### src/rtl/sm_uart_msg_rx.sv
// sm_uart_msg_rx: UART (8N1) byte receiver plus supply-position message decoder.
// Serial bytes from the Xbee are deserialised. Colour characters are stored in a
// slot buffer. Once the message completes, the (index, colour) pairs are streamed
// out over a valid/ready handshake.
//
// Ports:
//   clk_50m   in   system clock
//   rst_n     in   asynchronous active-low reset
//   rx        in   UART serial input; idle high; asynchronous to clk_50m
//   clear     in   1-cycle pulse; aborts or finishes the message and re-arms
//   out_valid out  out_index/out_color hold a valid slot
//   out_ready in   consumer accepts the slot when out_valid & out_ready
//   out_index out  slot number, 0-based
//   out_color out  slot colour: 0=N 1=R 2=B 3=G
//   msg_done  out  every stored slot has been streamed; held until clear
//   frame_err out  1-cycle pulse on a bad stop bit (or bad parity)
//   busy      out  UART FSM not idle
//
// Build option: define SM_RX_PARITY_EN to add an even-parity bit between the
// data and stop bits. Without it the format is plain 8N1.
//
// UART FSM
//   state  | meaning
//   IDLE   | waiting for a falling edge on rxs
//   START  | timing to mid start bit, rejects glitches
//   DATA   | sampling 8 data bits, LSB first
//   PARITY | (SM_RX_PARITY_EN only) checking even parity
//   STOP   | sampling the stop bit
// Decoder FSM
//   state   | meaning
//   COLLECT | storing colour codes until '#' or the buffer is full
//   DRAIN   | streaming stored slots to the consumer
//   DONE    | message fully streamed, waiting for clear
module sm_uart_msg_rx #(
  parameter int CLKS_PER_BIT = 434,
  parameter int NUM_SLOTS    = 8,
  parameter int IDX_W        = 4
) (
  input  logic             clk_50m,
  input  logic             rst_n,
  input  logic             rx,
  input  logic             clear,
  output logic             out_valid,
  input  logic             out_ready,
  output logic [IDX_W-1:0] out_index,
  output logic [1:0]       out_color,
  output logic             msg_done,
  output logic             frame_err,
  output logic             busy
);

  localparam int CNT_W = $clog2(CLKS_PER_BIT);
  localparam logic [CNT_W-1:0] HALF_TC = CNT_W'(CLKS_PER_BIT / 2 - 1);
  localparam logic [CNT_W-1:0] FULL_TC = CNT_W'(CLKS_PER_BIT - 1);
  localparam logic [IDX_W:0]   LAST_WR = (IDX_W + 1)'(NUM_SLOTS - 1);

  typedef enum logic [2:0] {
    U_IDLE,
    U_START,
    U_DATA,
`ifdef SM_RX_PARITY_EN
    U_PARITY,
`endif
    U_STOP
  } uart_state_t;

  typedef enum logic [1:0] {D_COLLECT, D_DRAIN, D_DONE} dec_state_t;

  logic rx_meta, rxs;

  always_ff @(posedge clk_50m or negedge rst_n) begin
    if (!rst_n) begin
      rx_meta <= 1'b1;
      rxs     <= 1'b1;
    end else begin
      rx_meta <= rx;
      rxs     <= rx_meta;
    end
  end

  uart_state_t      u_state, u_nxt;
  logic [CNT_W-1:0] cnt, cnt_nxt;
  logic [2:0]       bit_idx, bit_idx_nxt;
  logic [7:0]       shreg, shreg_nxt;
  logic             byte_stb, byte_stb_nxt, frame_err_nxt;

  always_comb begin
    u_nxt         = u_state;
    cnt_nxt       = cnt + CNT_W'(1);
    bit_idx_nxt   = bit_idx;
    shreg_nxt     = shreg;
    byte_stb_nxt  = 1'b0;
    frame_err_nxt = 1'b0;
    unique case (u_state)
      U_IDLE: begin
        cnt_nxt = '0;
        if (!rxs) u_nxt = U_START;
      end
      U_START: begin
        if (cnt == HALF_TC) begin
          cnt_nxt     = '0;
          bit_idx_nxt = '0;
          u_nxt       = rxs ? U_IDLE : U_DATA;
        end
      end
      U_DATA: begin
        if (cnt == FULL_TC) begin
          cnt_nxt     = '0;
          shreg_nxt   = {rxs, shreg[7:1]};
          bit_idx_nxt = bit_idx + 3'd1;
`ifdef SM_RX_PARITY_EN
          if (bit_idx == 3'd7) u_nxt = U_PARITY;
`else
          if (bit_idx == 3'd7) u_nxt = U_STOP;
`endif
        end
      end
`ifdef SM_RX_PARITY_EN
      U_PARITY: begin
        if (cnt == FULL_TC) begin
          cnt_nxt = '0;
          // Even parity: data plus parity bit must hold an even number of ones.
          if (^{shreg, rxs}) begin
            frame_err_nxt = 1'b1;
            u_nxt         = U_IDLE;
          end else begin
            u_nxt = U_STOP;
          end
        end
      end
`endif
      U_STOP: begin
        if (cnt == FULL_TC) begin
          cnt_nxt = '0;
          u_nxt   = U_IDLE;
          if (rxs) byte_stb_nxt  = 1'b1;
          else     frame_err_nxt = 1'b1;
        end
      end
      default: u_nxt = U_IDLE;
    endcase
  end

  always_ff @(posedge clk_50m or negedge rst_n) begin
    if (!rst_n) begin
      u_state   <= U_IDLE;
      cnt       <= '0;
      bit_idx   <= '0;
      shreg     <= '0;
      byte_stb  <= 1'b0;
      frame_err <= 1'b0;
    end else begin
      u_state   <= u_nxt;
      cnt       <= cnt_nxt;
      bit_idx   <= bit_idx_nxt;
      shreg     <= shreg_nxt;
      byte_stb  <= byte_stb_nxt;
      frame_err <= frame_err_nxt;
    end
  end

  assign busy = (u_state != U_IDLE);

  // shreg stays stable from the last data bit until the next frame, so it is
  // still the received byte on the byte_stb cycle.
  dec_state_t       d_state, d_nxt;
  logic [IDX_W:0]   wr_ptr;
  logic [IDX_W-1:0] rd_ptr;
  logic [1:0]       slot [2**IDX_W];
  logic             is_colour, accept, last_rd;
  logic [1:0]       code;

  always_comb begin
    is_colour = 1'b1;
    code      = 2'd0;
    case (shreg)
      8'h52:   code = 2'd1;
      8'h42:   code = 2'd2;
      8'h47:   code = 2'd3;
      8'h4E:   code = 2'd0;
      default: is_colour = 1'b0;
    endcase
  end

  assign accept  = out_valid & out_ready;
  assign last_rd = (({1'b0, rd_ptr} + (IDX_W + 1)'(1)) == wr_ptr);

  always_comb begin
    d_nxt = d_state;
    unique case (d_state)
      D_COLLECT: begin
        if (byte_stb) begin
          if (is_colour && wr_ptr == LAST_WR) d_nxt = D_DRAIN;
          else if (shreg == 8'h23)            d_nxt = (wr_ptr == '0) ? D_DONE : D_DRAIN;
        end
      end
      D_DRAIN: if (accept && last_rd) d_nxt = D_DONE;
      D_DONE:  d_nxt = D_DONE;
      default: d_nxt = D_COLLECT;
    endcase
    if (clear) d_nxt = D_COLLECT;
  end

  always_ff @(posedge clk_50m or negedge rst_n) begin
    if (!rst_n) d_state <= D_COLLECT;
    else        d_state <= d_nxt;
  end

  always_ff @(posedge clk_50m or negedge rst_n) begin
    if (!rst_n) begin
      wr_ptr    <= '0;
      rd_ptr    <= '0;
      out_valid <= 1'b0;
      out_color <= 2'd0;
      msg_done  <= 1'b0;
      for (int i = 0; i < 2**IDX_W; i++) slot[i] <= 2'd0;
    end else if (clear) begin
      wr_ptr    <= '0;
      rd_ptr    <= '0;
      out_valid <= 1'b0;
      out_color <= 2'd0;
      msg_done  <= 1'b0;
      for (int i = 0; i < 2**IDX_W; i++) slot[i] <= 2'd0;
    end else begin
      case (d_state)
        D_COLLECT: begin
          if (byte_stb && is_colour) begin
            slot[wr_ptr[IDX_W-1:0]] <= code;
            wr_ptr <= wr_ptr + (IDX_W + 1)'(1);
          end
        end
        D_DRAIN: begin
          if (accept && !last_rd) begin
            rd_ptr    <= rd_ptr + IDX_W'(1);
            out_color <= slot[rd_ptr + IDX_W'(1)];
          end
        end
        default: ;
      endcase
      // Completing on a full buffer writes the last slot, never slot 0
      // (NUM_SLOTS >= 2), so slot[0] is already final here.
      if (d_state != D_DRAIN && d_nxt == D_DRAIN) begin
        out_valid <= 1'b1;
        rd_ptr    <= '0;
        out_color <= slot[0];
      end else if (d_state == D_DRAIN && d_nxt == D_DONE) begin
        out_valid <= 1'b0;
      end
      if (d_state != D_DONE && d_nxt == D_DONE) msg_done <= 1'b1;
    end
  end

  assign out_index = rd_ptr;

endmodule
### config.mk
export PLATFORM = ihp-sg13g2
export DESIGN_NAME = sm_uart_msg_rx
export DESIGN_NICKNAME = d
export VERILOG_FILES = /design/src/rtl/sm_uart_msg_rx.sv
export SDC_FILE = /design/constraint.sdc
export NUM_CORES = 1
export LEC_CHECK = 0
export ABC_AREA = 1
export BUFFER_PORTS_ARGS = -buffer_cell sg13g2_buf_2
export CORE_AREA = 20 20 107 153
export CTS_CLUSTER_DIAMETER = 80
export DETAILED_ROUTE_END_ITERATION = 6
export DIE_AREA = 0 0 127 173
export PLACE_DENSITY = 0.86
export RECOVER_POWER = 50
export SLEW_MARGIN = 20
export SYNTH_ARGS = -nofsm -noshare
export SYNTH_HDL_FRONTEND = slang
export SYNTH_SLANG_ARGS = --single-unit
### constraint.sdc
create_clock -name clk_50m -period 2.41 [get_ports clk_50m]
set_clock_uncertainty 0.2 [all_clocks]
set_input_delay 0.1205 -clock clk_50m [delete_from_list [all_inputs] [get_ports clk_50m]]
set_output_delay 0.1205 -clock clk_50m [all_outputs]
set_load 0.02 [all_outputs]
==> flow_metrics.py, run 1 <==
metrics = {
    "critical_path": {
        "slowest_stage": "nand3_1",
        "critical_path_arrival_ps": 1990,
        "endpoint_kind": "flop",
        "path_class": "flop to flop",
        "path_cells": "nand3_1 > xnor2_1 > nand2_1 > nor2b_2 > nand2_1 > nand2_1 > buf_1 > mux2_1 > nand2_1 > inv_1",
        "cp_max_fo": 7,
        "worstPathRequired_ps": 2430,
        "crit_top_cell": "nand2_1",
        "reg2reg_depth": 10,
        "critPathLaunchType": "flop",
        "slowest_delay_ps": 350,
    },
    "final_layout": {
        "areaGrowthSynthToFinish_pct": 7.297,
        "antenna_cells": 0,
        "final_util": 0.6895,
        "nNetsFinal": 544,
        "layout-drive-gt1-share": 0.08088,
    },
    "synthesis": {
        "synth_top_area_share": 0.5012,
        "synth_seq_area_share": 0.5012,
        "syn_area_per_cell_sq_um": 14.47,
        "yosysWarningCount": 1,
        "ys_ff_latch": 73,
        "netlist_area_sq_um": 7136,
        "synthDistinctLibCells": 30,
        "netlist_instances": 493,
        "synthesis.nets": 498,
        "ys_top_cells_by_area": "dfrbpq_1 50%, nand2_1 11%, o21ai_1 6.4%",
        "yosys.area.top_type": "dfrbpq_1",
    },
    "place": {
        "io_buffers": 14,
        "gp_congestion": 0.4885,
        "post-dp-hpwl_um": 9489,
    },
    "detailed_routing": {
        "drtAntennaViolNets": 0,
        "metal2Wirelength_um": 6914,
        "vias": 3505,
        "viasPerCell": 6.443,
        "post-route-drc-count": 0,
        "routed_wirelength_um": 12120,
        "wl_metal3_um": 4279,
        "firstDrtPassIters": 4,
        "drt_iter0_markers": 157,
        "wl_metal4_um": 922,
        "routedWlPerCell_um": 22.27,
    },
    "grt": {
        "metal2_usage": 0.2282,
        "grt_max_degree": 17,
        "grtUsagemetal3": 0.09851,
        "grt-busiest-layer": "Metal2",
        "grt_pass1_vias": 3257,
        "grt.overflow.total": 0,
        "grt_pass1_wl_um": 19680,
        "antenna_found_initial": 0,
        "track_usage": 0.07922,
        "grt.metal4_usage": 0.005001,
    },
    "sta": {
        "hold_violations": 1,
        "fin_hold_ws_ps": -2.864,
        "drv_fanout": 1,
        "max_slew_margin": 0.8543,
        "setup_violations": 0,
        "slew_violations": 0,
        "clock.fmax_ghz": 0.5069,
        "worst_pin_slew_ps": 365.4,
        "rsz0062_at_grt": "false",
        "period_share": 0.8185,
        "fin_tns_setup_ps": 0,
        "min_period_ps": 1973,
    },
    "die": {
        "start_util": 0.6426,
        "fp.dieH_um": 173,
        "coreArea_sq_um": 11100,
        "io_pins": 15,
        "rows": 34,
        "die_x_um": 127,
        "taps": 0,
        "die_area_sq_um": 21970,
    },
    "clock_tree": {
        "clkLatencyLatePin_ps": 330,
        "htreeDepth": 4,
        "cts_buffers": 17,
        "root_buffer": "buf_4",
        "holdBufCountCts": 3,
        "cts_setup_buffers": 0,
        "path_clk_slew_ps": 30,
        "cts_resized": 0,
        "cts_buffer_depth": 2,
        "cts_tree": "built",
        "clock-sinks": 73,
    },
    "power": {
        "finalPower_uw": 2738,
        "p_int_uw": 2274,
        "swShare": 0.1695,
        "p_clk_frac": 0.300,
        "power.share.sequential": 0.636,
        "p_per_area_nw_per_um2": 357.7,
        "p_comb_frac": 0.064,
        "p_sw_uw": 464.0,
        "power.leakage_uw": 0.2545,
        "max-vdd-ir-drop_v": 0.007362,
    },
    "min_path": {
        "whs_path_depth": 0,
        "min_path_type": "flop to flop",
    },
    "outcome": {
        "status": "finished with violations",
        "violations": "hold timing, fanout limit",
    },
    "flow_run": {
        "maxCapViolCount": 0,
    },
}
-- metal layers --
layer,vias up,part of all wire
Metal4,0,0.076
Metal1,1762,-
Metal2,1592,0.57
Metal5,-,0
Metal3,151,0.35
-- worst max-delay path, delay by kind of cell (launching register included) --
kind / cells / cell delay, ps
buf+inv: 2 / 190
simple gates: 6 / 780
xor+xnor: 1 / 220
mux: 1 / 150
flops: 1 / 330
-- power by group through the flow --
stage	Combinational, uW	Sequential, uW	Clock (uW)
6_report	177	1740	821
5_1_grt	204	1740	883
4_1_cts	179	1740	831
3_5_place_dp	174	1760	0
3_3_place_gp	169	1760	0
2_1_floorplan	128	1740	0
-- registers in the layout, indices dropped and copies added, names as in the netlist --
name,flops
shreg,8
bit_idx,3
msg_done,1
cnt,9
rxs,1
out_valid,1
wr_ptr,5
rx_meta,1
u_state,2
out_color,2
byte_stb,1
d_state,2
frame_err,1
out_index,4
slot,32
-- Yosys cell counts --
| cell | number |
|---|---|
| nand2_1 | 108 |
| dfrbpq_1 | 73 |
| inv_1 | 56 |
| nor2_1 | 51 |
| o21ai_1 | 50 |
| nand3_1 | 32 |
| a21oi_1 | 27 |
| nand4_1 | 12 |
| nor3_1 | 12 |
| a22oi_1 | 9 |
| buf_1 | 8 |
| nand2_2 | 8 |
| buf_8 | 5 |
| inv_2 | 5 |
| nor2_2 | 5 |
| and2_1 | 4 |
| nand2b_1 | 4 |
| xnor2_1 | 4 |
| buf_2 | 3 |
| nor4_1 | 3 |
| buf_4 | 2 |
| mux2_1 | 2 |
| nor2b_1 | 2 |
| nor2b_2 | 2 |
| a21oi_2 | 1 |
| a221oi_1 | 1 |
| buf_16 | 1 |
| inv_8 | 1 |
| nand2b_2 | 1 |
| xor2_1 | 1 |
-- through the flow --
| step | area, sq um | worst slack, ps | instances |
|---|---|---|---|
| 6_report | 7657 | 437.4 | 544 |
| 3_3_place_gp | 7196 | 503.7 | 517 |
| 5_1_grt | 7657 | 264.0 | 544 |
| 2_1_floorplan | 7136 | 815.3 | 493 |
| 4_1_cts | 7675 | 443.7 | 544 |
| 3_5_place_dp | 7196 | 467.0 | 517 |
-- cells by family after synthesis --
kind of cell	share of synthesized area
flops	0.5012
mux	0.005085
xor+xnor	0.01017
buf+inv	0.08925
simple gates	0.2787
compound gates	0.1156
-- final timing paths --
check / slack [ps] / startpoint / endpoint
worst min-delay path: -3 / rx_meta$_DFF_PN1_ / rxs$_DFF_PN1_
max in group asynchronous: 1050 / rst_n / slot[6]$_DFFE_PN0P_
worst max register to register: 440 / out_index[0]$_DFFE_PN0P_ / out_index[1]$_DFFE_PN0P_
worst max-delay path: 440 / out_index[0]$_DFFE_PN0P_ / out_index[1]$_DFFE_PN0P_
min in group asynchronous: 250 / rst_n / shreg[3]$_DFFE_PN0P_
worst min register to register: -3 / rx_meta$_DFF_PN1_ / rxs$_DFF_PN1_
-- cells in the final DEF (no fill, tap or decap) --
master and instances:
a21oi_1 27, a21oi_2 1, a221oi_1 1, a22oi_1 9, and2_1 4, buf_1 39
buf_2 4, buf_4 1, buf_8 16, dfrbpq_1 73, dlygate4sd3_1 3, inv_1 63
inv_2 5, inv_8 1, mux2_1 2, nand2_1 108, nand2_2 8, nand2b_1 4
nand2b_2 1, nand3_1 32, nand4_1 12, nor2_1 51, nor2_2 5, nor2b_1 2
nor2b_2 2, nor3_1 12, nor4_1 3, o21ai_1 50, xnor2_1 4, xor2_1 1
-- cell type report --
| cell class | count | area, sq um |
|---|---|---|
| Sequential cell | 73 | 3576 |
| Fill cell | 538 | 3447 |
| Multi-Input combinational cell | 339 | 2923 |
| Clock buffer | 17 | 391.9 |
| Timing Repair Buffer | 46 | 368.3 |
| Inverter | 62 | 359.3 |
| Clock inverter | 7 | 38.10 |
(Power assumes the default switching activity.)
==> inputs of run 2 (changes only) <==
--- a/config.mk
+++ b/config.mk
@@ -7,11 +7,11 @@
 export LEC_CHECK = 0
 export ABC_AREA = 1
 export BUFFER_PORTS_ARGS = -buffer_cell sg13g2_buf_2
-export CORE_AREA = 20 20 107 153
+export CORE_AREA = 20 20 110 157
 export CTS_CLUSTER_DIAMETER = 80
 export DETAILED_ROUTE_END_ITERATION = 6
-export DIE_AREA = 0 0 127 173
-export PLACE_DENSITY = 0.86
+export DIE_AREA = 0 0 130 177
+export PLACE_DENSITY = 0.81
 export RECOVER_POWER = 50
 export SLEW_MARGIN = 20
 export SYNTH_ARGS = -nofsm -noshare
==> constraint.sdc (replaced) <==
create_clock -name clk_50m -period 1.9 [get_ports clk_50m]
set_clock_uncertainty 0.2 [all_clocks]
set_input_delay 0.095 -clock clk_50m [delete_from_list [all_inputs] [get_ports clk_50m]]
set_output_delay 0.095 -clock clk_50m [all_outputs]
set_load 0.02 [all_outputs]
==> flow_metrics.py, run 2 (synthesis gave the netlist of run 1 again) <==
metrics = {
    "grt": {
        "grt_pass1_wl_um": 20020,
        "grt_pass1_vias": 3267,
        "grtUsagemetal3": 0.09606,
        "track_usage": 0.07715,
        "grt_max_degree": 17,
        "grt.metal4_usage": 0.004804,
        "metal2_usage": 0.2283,
        "grt.overflow.total": 0,
        "grt-busiest-layer": "Metal2",
        "antenna_found_initial": 0,
    },
    "clock_tree": {
        "cts_buffer_depth": 2,
        "cts_buffers": 17,
        "root_buffer": "buf_4",
        "clkLatencyLatePin_ps": 330,
        "cts_tree": "built",
        "clock-sinks": 73,
        "path_clk_slew_ps": 30,
        "htreeDepth": 4,
    },
    "detailed_routing": {
        "drtAntennaViolNets": 0,
        "viasPerCell": 6.326,
        "routed_wirelength_um": 12310,
        "vias": 3511,
        "post-route-drc-count": 0,
        "routedWlPerCell_um": 22.19,
        "firstDrtPassIters": 5,
        "drt_iter0_markers": 222,
    },
    "sta": {
        "period_share": 0.9142,
        "fin_tns_setup_ps": 0,
        "hold_violations": 2,
        "fin_hold_ws_ps": -2.501,
        "slew_violations": 0,
        "setup_violations": 0,
        "drv_fanout": 1,
        "min_period_ps": 1737,
        "max_slew_margin": 0.8641,
        "clock.fmax_ghz": 0.5757,
        "layout_setup_ws_ps": 163.0,
        "worst_pin_slew_ps": 340.6,
    },
    "place": {
        "pre_cts_ws_ps": 111.8,
        "post-dp-hpwl_um": 9667,
        "dpl_cell_area_sq_um": 7272,
        "io_buffers": 14,
        "gp_congestion": 0.4741,
    },
    "power": {
        "p_sw_uw": 601.2,
        "p_clk_frac": 0.300,
        "p_comb_frac": 0.067,
        "swShare": 0.1723,
        "power.leakage_uw": 0.2891,
        "power.share.sequential": 0.633,
        "p_int_uw": 2888,
        "max-vdd-ir-drop_v": 0.005517,
        "p_per_area_nw_per_um2": 448.7,
        "finalPower_uw": 3489,
    },
    "outcome": {
        "status": "finished with violations",
        "violations": "hold timing, fanout limit",
    },
    "final_layout": {
        "top_regs": "slot (32), cnt (9), shreg (8)",
        "fillCellCount": 623,
        "nNetsFinal": 555,
        "antenna_cells": 0,
        "layout_common_cells": "107 x nand2_1, 73 x dfrbpq_1, 63 x inv_1",
        "regMostFlops": "slot",
        "largest_register_ffs": 32,
        "final_util": 0.6549,
        "areaGrowthSynthToFinish_pct": 8.975,
        "final_common_cell": "nand2_1",
        "layout-drive-gt1-share": 0.09189,
        "final_area_sq_um": 7777,
    },
    "die": {
        "fp.dieH_um": 177,
        "coreArea_sq_um": 11880,
        "taps": 0,
        "start_util": 0.6009,
        "rows": 35,
        "io_pins": 15,
        "die_area_sq_um": 23010,
        "die_x_um": 130,
    },
    "critical_path": {
        "critical_path_arrival_ps": 1760,
        "slowest_stage": "dfrbpq_1",
        "crit_top_cell": "nand2_1",
        "cp_max_fo": 7,
        "worstPathRequired_ps": 1920,
        "path_cells": "buf_4 > nand2_2 > nor2b_1 > nand3_1 > nand2_1 > nand2_1 > nor2b_2 > nand3_1 > nand2_2 > nand2_2 > a21oi_2 > nand2_1 > nand2_1 > nand2_1 > inv_1",
        "slowest_delay_ps": 200,
        "critPathLaunchType": "flop",
        "endpoint_kind": "flop",
        "path_class": "flop to flop",
    },
    "min_path": {
        "min_path_type": "flop to flop",
    },
    "flow_run": {
        "maxCapViolCount": 0,
    },
}
[run 2: changes by cell type in the layout (fill, tap and decap cells not counted), sizes merged]
cell / previous run / this run
buf: 60 / 71
[run 2: through the flow]
| stage | hold WS [ps] | cells |
|---|---|---|
| after CTS | 1.119 | 551 |
| after floorplan | -54.16 | 493 |
| after global routing | 0.7370 | 555 |
| after detailed placement | -10.16 | 524 |
| final | -2.501 | 555 |
| after global placement | -13.26 | 524 |
[run 2: what timing repair did]
| action | in CTS | in global routing |
|---|---|---|
| gates resized for setup | 0 | 2 |
| endpoints found under the hold margin | 30 | 0 |
| hold buffers | 3 | 0 |
| setup buffers | 0 | 4 |
| endpoints found under the setup margin | 0 | 4 |
[run 2: path summary, 6_finish.rpt]
path / from / to / slack, ps / cells past startpoint
max: out_index[0]$_DFFE_PN0P_ / out_color[0]$_DFFE_PN0P_ / 160 / 15
min: rx_meta$_DFF_PN1_ / rxs$_DFF_PN1_ / -3 / 0
max reg2reg: out_index[0]$_DFFE_PN0P_ / out_color[0]$_DFFE_PN0P_ / 160 / 15
min reg2reg: rx_meta$_DFF_PN1_ / rxs$_DFF_PN1_ / -3 / 0
max in group asynchronous: rst_n / slot[13]$_DFFE_PN0P_ / 710 / 5
min in group asynchronous: rst_n / msg_done$_DFFE_PN0P_ / 360 / 3
[run 2: power groups by stage]
stage	clock [uW]	combinational, uW	sequential [uW]
3_3_place_gp	0	216	2230
2_1_floorplan	0	162	2210
5_1_grt	1120	262	2210
3_5_place_dp	0	227	2230
6_report	1050	233	2210
4_1_cts	1060	233	2210
[run 2: cell type report]
class                      instances  area [sq um]  area share
clock inverter                     7         38.10    0.004900
timing repair buffer              57         484.4     0.06230
clock buffer                      17         391.9     0.05040
multi-input combinational        339          2927      0.3763
inverter                          62         359.3     0.04620
sequential                        73          3576      0.4599
[run 2: worst max-delay path: cells and delay by family, from the launching register on]
family                 cells  cell delay (ps)
AO/OA/AOI/OAI              1              130
flip-flops                 1              200
AND/OR/NAND/NOR           12              950
buffers and inverters      2              170
[run 2: routing by layer]
metal / part of all wire / routed length [um]
Metal2: 0.56 / 6894
Metal3: 0.36 / 4426
Metal4: 0.081 / 993
Metal5: 0 / 0
==> inputs of run 3 (changes only) <==
--- a/config.mk
+++ b/config.mk
@@ -11,7 +11,7 @@
 export CTS_CLUSTER_DIAMETER = 80
 export DETAILED_ROUTE_END_ITERATION = 6
 export DIE_AREA = 0 0 130 177
-export PLACE_DENSITY = 0.81
+export PLACE_DENSITY = 0.92
 export RECOVER_POWER = 50
 export SLEW_MARGIN = 20
 export SYNTH_ARGS = -nofsm -noshare
==> flow_metrics.py, run 3 (synthesis gave the netlist of run 1 again) <==
metrics = {
    "outcome": {
        "status": "finished with violations",
        "violations": "hold timing, fanout limit",
    },
    "critical_path": {
        "worst-path-buf-inv": 2,
        "r2r_start": "out_index[1]$_DFFE_PN0P_",
        "crit_top_cell": "nand2_1",
        "endpoint_kind": "flop",
        "critical_path_arrival_ps": 1740,
        "slowest_delay_ps": 250,
        "path_class": "flop to flop",
        "path_cells": "nand3_1 > buf_1 > nand2b_2 > nand2_2 > nand2_1 > nand2_1 > nor2b_2 > nand3_1 > nand2_2 > nand2_2 > a21oi_2 > nand2_1 > nand2_1 > nand2_1 > inv_1",
        "worstPathRequired_ps": 1920,
        "cp_max_fo": 8,
        "reg2reg_depth": 15,
        "slowest_stage": "dfrbpq_1",
        "critPathLaunchType": "flop",
        "regToRegSetupSlack_ps": 180,
        "path_delay_family": "simple AND/OR/NAND/NOR gates",
        "timing.rr.end": "out_color[0]$_DFFE_PN0P_",
    },
    "die": {
        "rows": 35,
        "fp.dieH_um": 177,
        "coreArea_sq_um": 11880,
        "die_x_um": 130,
        "start_util": 0.6009,
        "io_pins": 15,
        "taps": 0,
        "die_area_sq_um": 23010,
    },
    "detailed_routing": {
        "post-route-drc-count": 0,
        "drt_iter0_markers": 208,
        "viasPerCell": 6.501,
        "drtAntennaViolNets": 0,
        "routedWlPerCell_um": 23.12,
        "firstDrtPassIters": 4,
        "routed_wirelength_um": 12740,
        "vias": 3582,
    },
    "sta": {
        "worst_pin_slew_ps": 377.1,
        "min_period_ps": 1717,
        "setup_violations": 0,
        "layout_setup_ws_ps": 183.1,
        "clock.fmax_ghz": 0.5824,
        "slew_violations": 0,
        "period_share": 0.9036,
        "fin_hold_ws_ps": -6.516,
        "hold_violations": 1,
        "max_slew_margin": 0.8496,
        "drv_fanout": 1,
    },
    "place": {
        "pre_cts_ws_ps": 90.80,
        "post-dp-hpwl_um": 9861,
        "placed_cells_incl_taps": 521,
        "gp_congestion": 0.4803,
        "io_buffers": 14,
    },
    "final_layout": {
        "layout.cells.non_filler": 551,
        "layout_common_cells": "107 x nand2_1, 72 x dfrbpq_1, 62 x inv_1",
        "ff_latch_area_sq_um": 3578,
        "multi_input_area_sq_um": 2927,
        "nNetsFinal": 551,
        "antenna_cells": 0,
        "areaGrowthSynthToFinish_pct": 8.950,
        "fillCellCount": 570,
        "largest_register_ffs": 32,
        "layout-drive-gt1-share": 0.09256,
        "top_regs": "slot (32), cnt (9), shreg (8)",
        "final_common_cell": "nand2_1",
        "regMostFlops": "slot",
    },
    "power": {
        "max-vdd-ir-drop_v": 0.003426,
        "p_int_uw": 2888,
        "power.leakage_uw": 0.3010,
        "p_comb_frac": 0.066,
        "swShare": 0.1748,
        "p_sw_uw": 611.9,
        "power.share.sequential": 0.630,
        "p_clk_frac": 0.304,
        "p_per_area_nw_per_um2": 450.2,
    },
    "min_path": {
        "min_to": "out_index[3]$_DFFE_PN0P_",
        "hold_start": "out_ready",
        "min_path_type": "primary input to flop",
        "whs_path_depth": 7,
    },
    "clock_tree": {
        "cts_buffers": 17,
        "htreeDepth": 4,
        "root_buffer": "buf_4",
        "path_clk_slew_ps": 30,
        "cts_buffer_depth": 2,
        "clock-sinks": 73,
        "cts_tree": "built",
        "clkLatencyLatePin_ps": 340,
    },
    "grt": {
        "grt_pass1_vias": 3239,
        "antenna_found_initial": 0,
        "track_usage": 0.07966,
        "grt.overflow.total": 0,
        "grt_max_degree": 17,
        "grt_pass1_wl_um": 20460,
    },
    "flow_run": {
        "maxCapViolCount": 0,
    },
}
-- run 3: cell types whose count changed in the layout (fill, tap and decap cells not counted), sizes merged --
cell and delta:
buf -5, dlygate4sd3 +1
-- run 3: final cells by class --
type / count / share of cell area
Clock buffer: 17 / 0.05041
Multi-Input combinational cell: 339 / 0.3764
Inverter: 62 / 0.04644
Clock inverter: 7 / 0.004901
Sequential cell: 73 / 0.4602
Timing Repair Buffer: 53 / 0.06161
-- run 3: layer usage --
metal / global-route usage / vias to the layer above / part of all wire / wire, um
Metal5: 0 / - / 0 / 0
Metal4: 0.005013 / 0 / 0.11 / 1339
Metal3: 0.09606 / 200 / 0.35 / 4466
Metal2: 0.2400 / 1607 / 0.54 / 6934
Metal1: - / 1775 / - / -
-- run 3: power groups by stage --
stage	clock [uW]	combinational [uW]	sequential, uW
6_report	1060	232	2210
4_1_cts	1080	231	2200
5_1_grt	1140	258	2210
2_1_floorplan	0	162	2210
3_5_place_dp	0	223	2230
3_3_place_gp	0	213	2220
-- run 3: metrics by stage --
step / total power (uW) / util / area (sq um) / TNS [ps]
2_1_floorplan: 2374 / - / 7136 / 0
3_3_place_gp: 2437 / 0.6128 / 7278 / 0
3_5_place_dp: 2450 / 0.6128 / 7278 / 0
4_1_cts: 3512 / 0.6545 / 7773 / 0
5_1_grt: 3614 / 0.6547 / 7775 / -11.02
6_report: 3500 / 0.6547 / 7775 / 0
-- run 3: how the worst max path moves through the flow --
stage	slack, ps	startpoint	cells after the start	end
global placement	230	out_index[0]$_DFFE_PN0P_	10	out_index[1]$_DFFE_PN0P_
CTS	50	out_index[0]$_DFFE_PN0P_	10	out_index[1]$_DFFE_PN0P_
detailed placement	90	out_index[0]$_DFFE_PN0P_	10	out_index[1]$_DFFE_PN0P_
floorplan	310	out_index[0]$_DFFE_PN0P_	17	out_color[0]$_DFFE_PN0P_
global route	-10	out_index[1]$_DFFE_PN0P_	15	out_color[0]$_DFFE_PN0P_
finish	180	out_index[1]$_DFFE_PN0P_	15	out_color[0]$_DFFE_PN0P_
-- run 3: tightest hold or removal path: stages --
cell and delay [ps]:
buf_2 60, nand2_1 50, nor2_1 60, nand2_2 90, o21ai_1 80, nand2_1 40
inv_1 30
-- run 3: timing repair --
| action | CTS | global route |
|---|---|---|
| hold buffers | 4 | 0 |
| resized for setup | 0 | 3 |
| hold endpoints to repair | 31 | 0 |
| endpoints found under the setup margin | 0 | 7 |
| setup buffers | 0 | 2 |
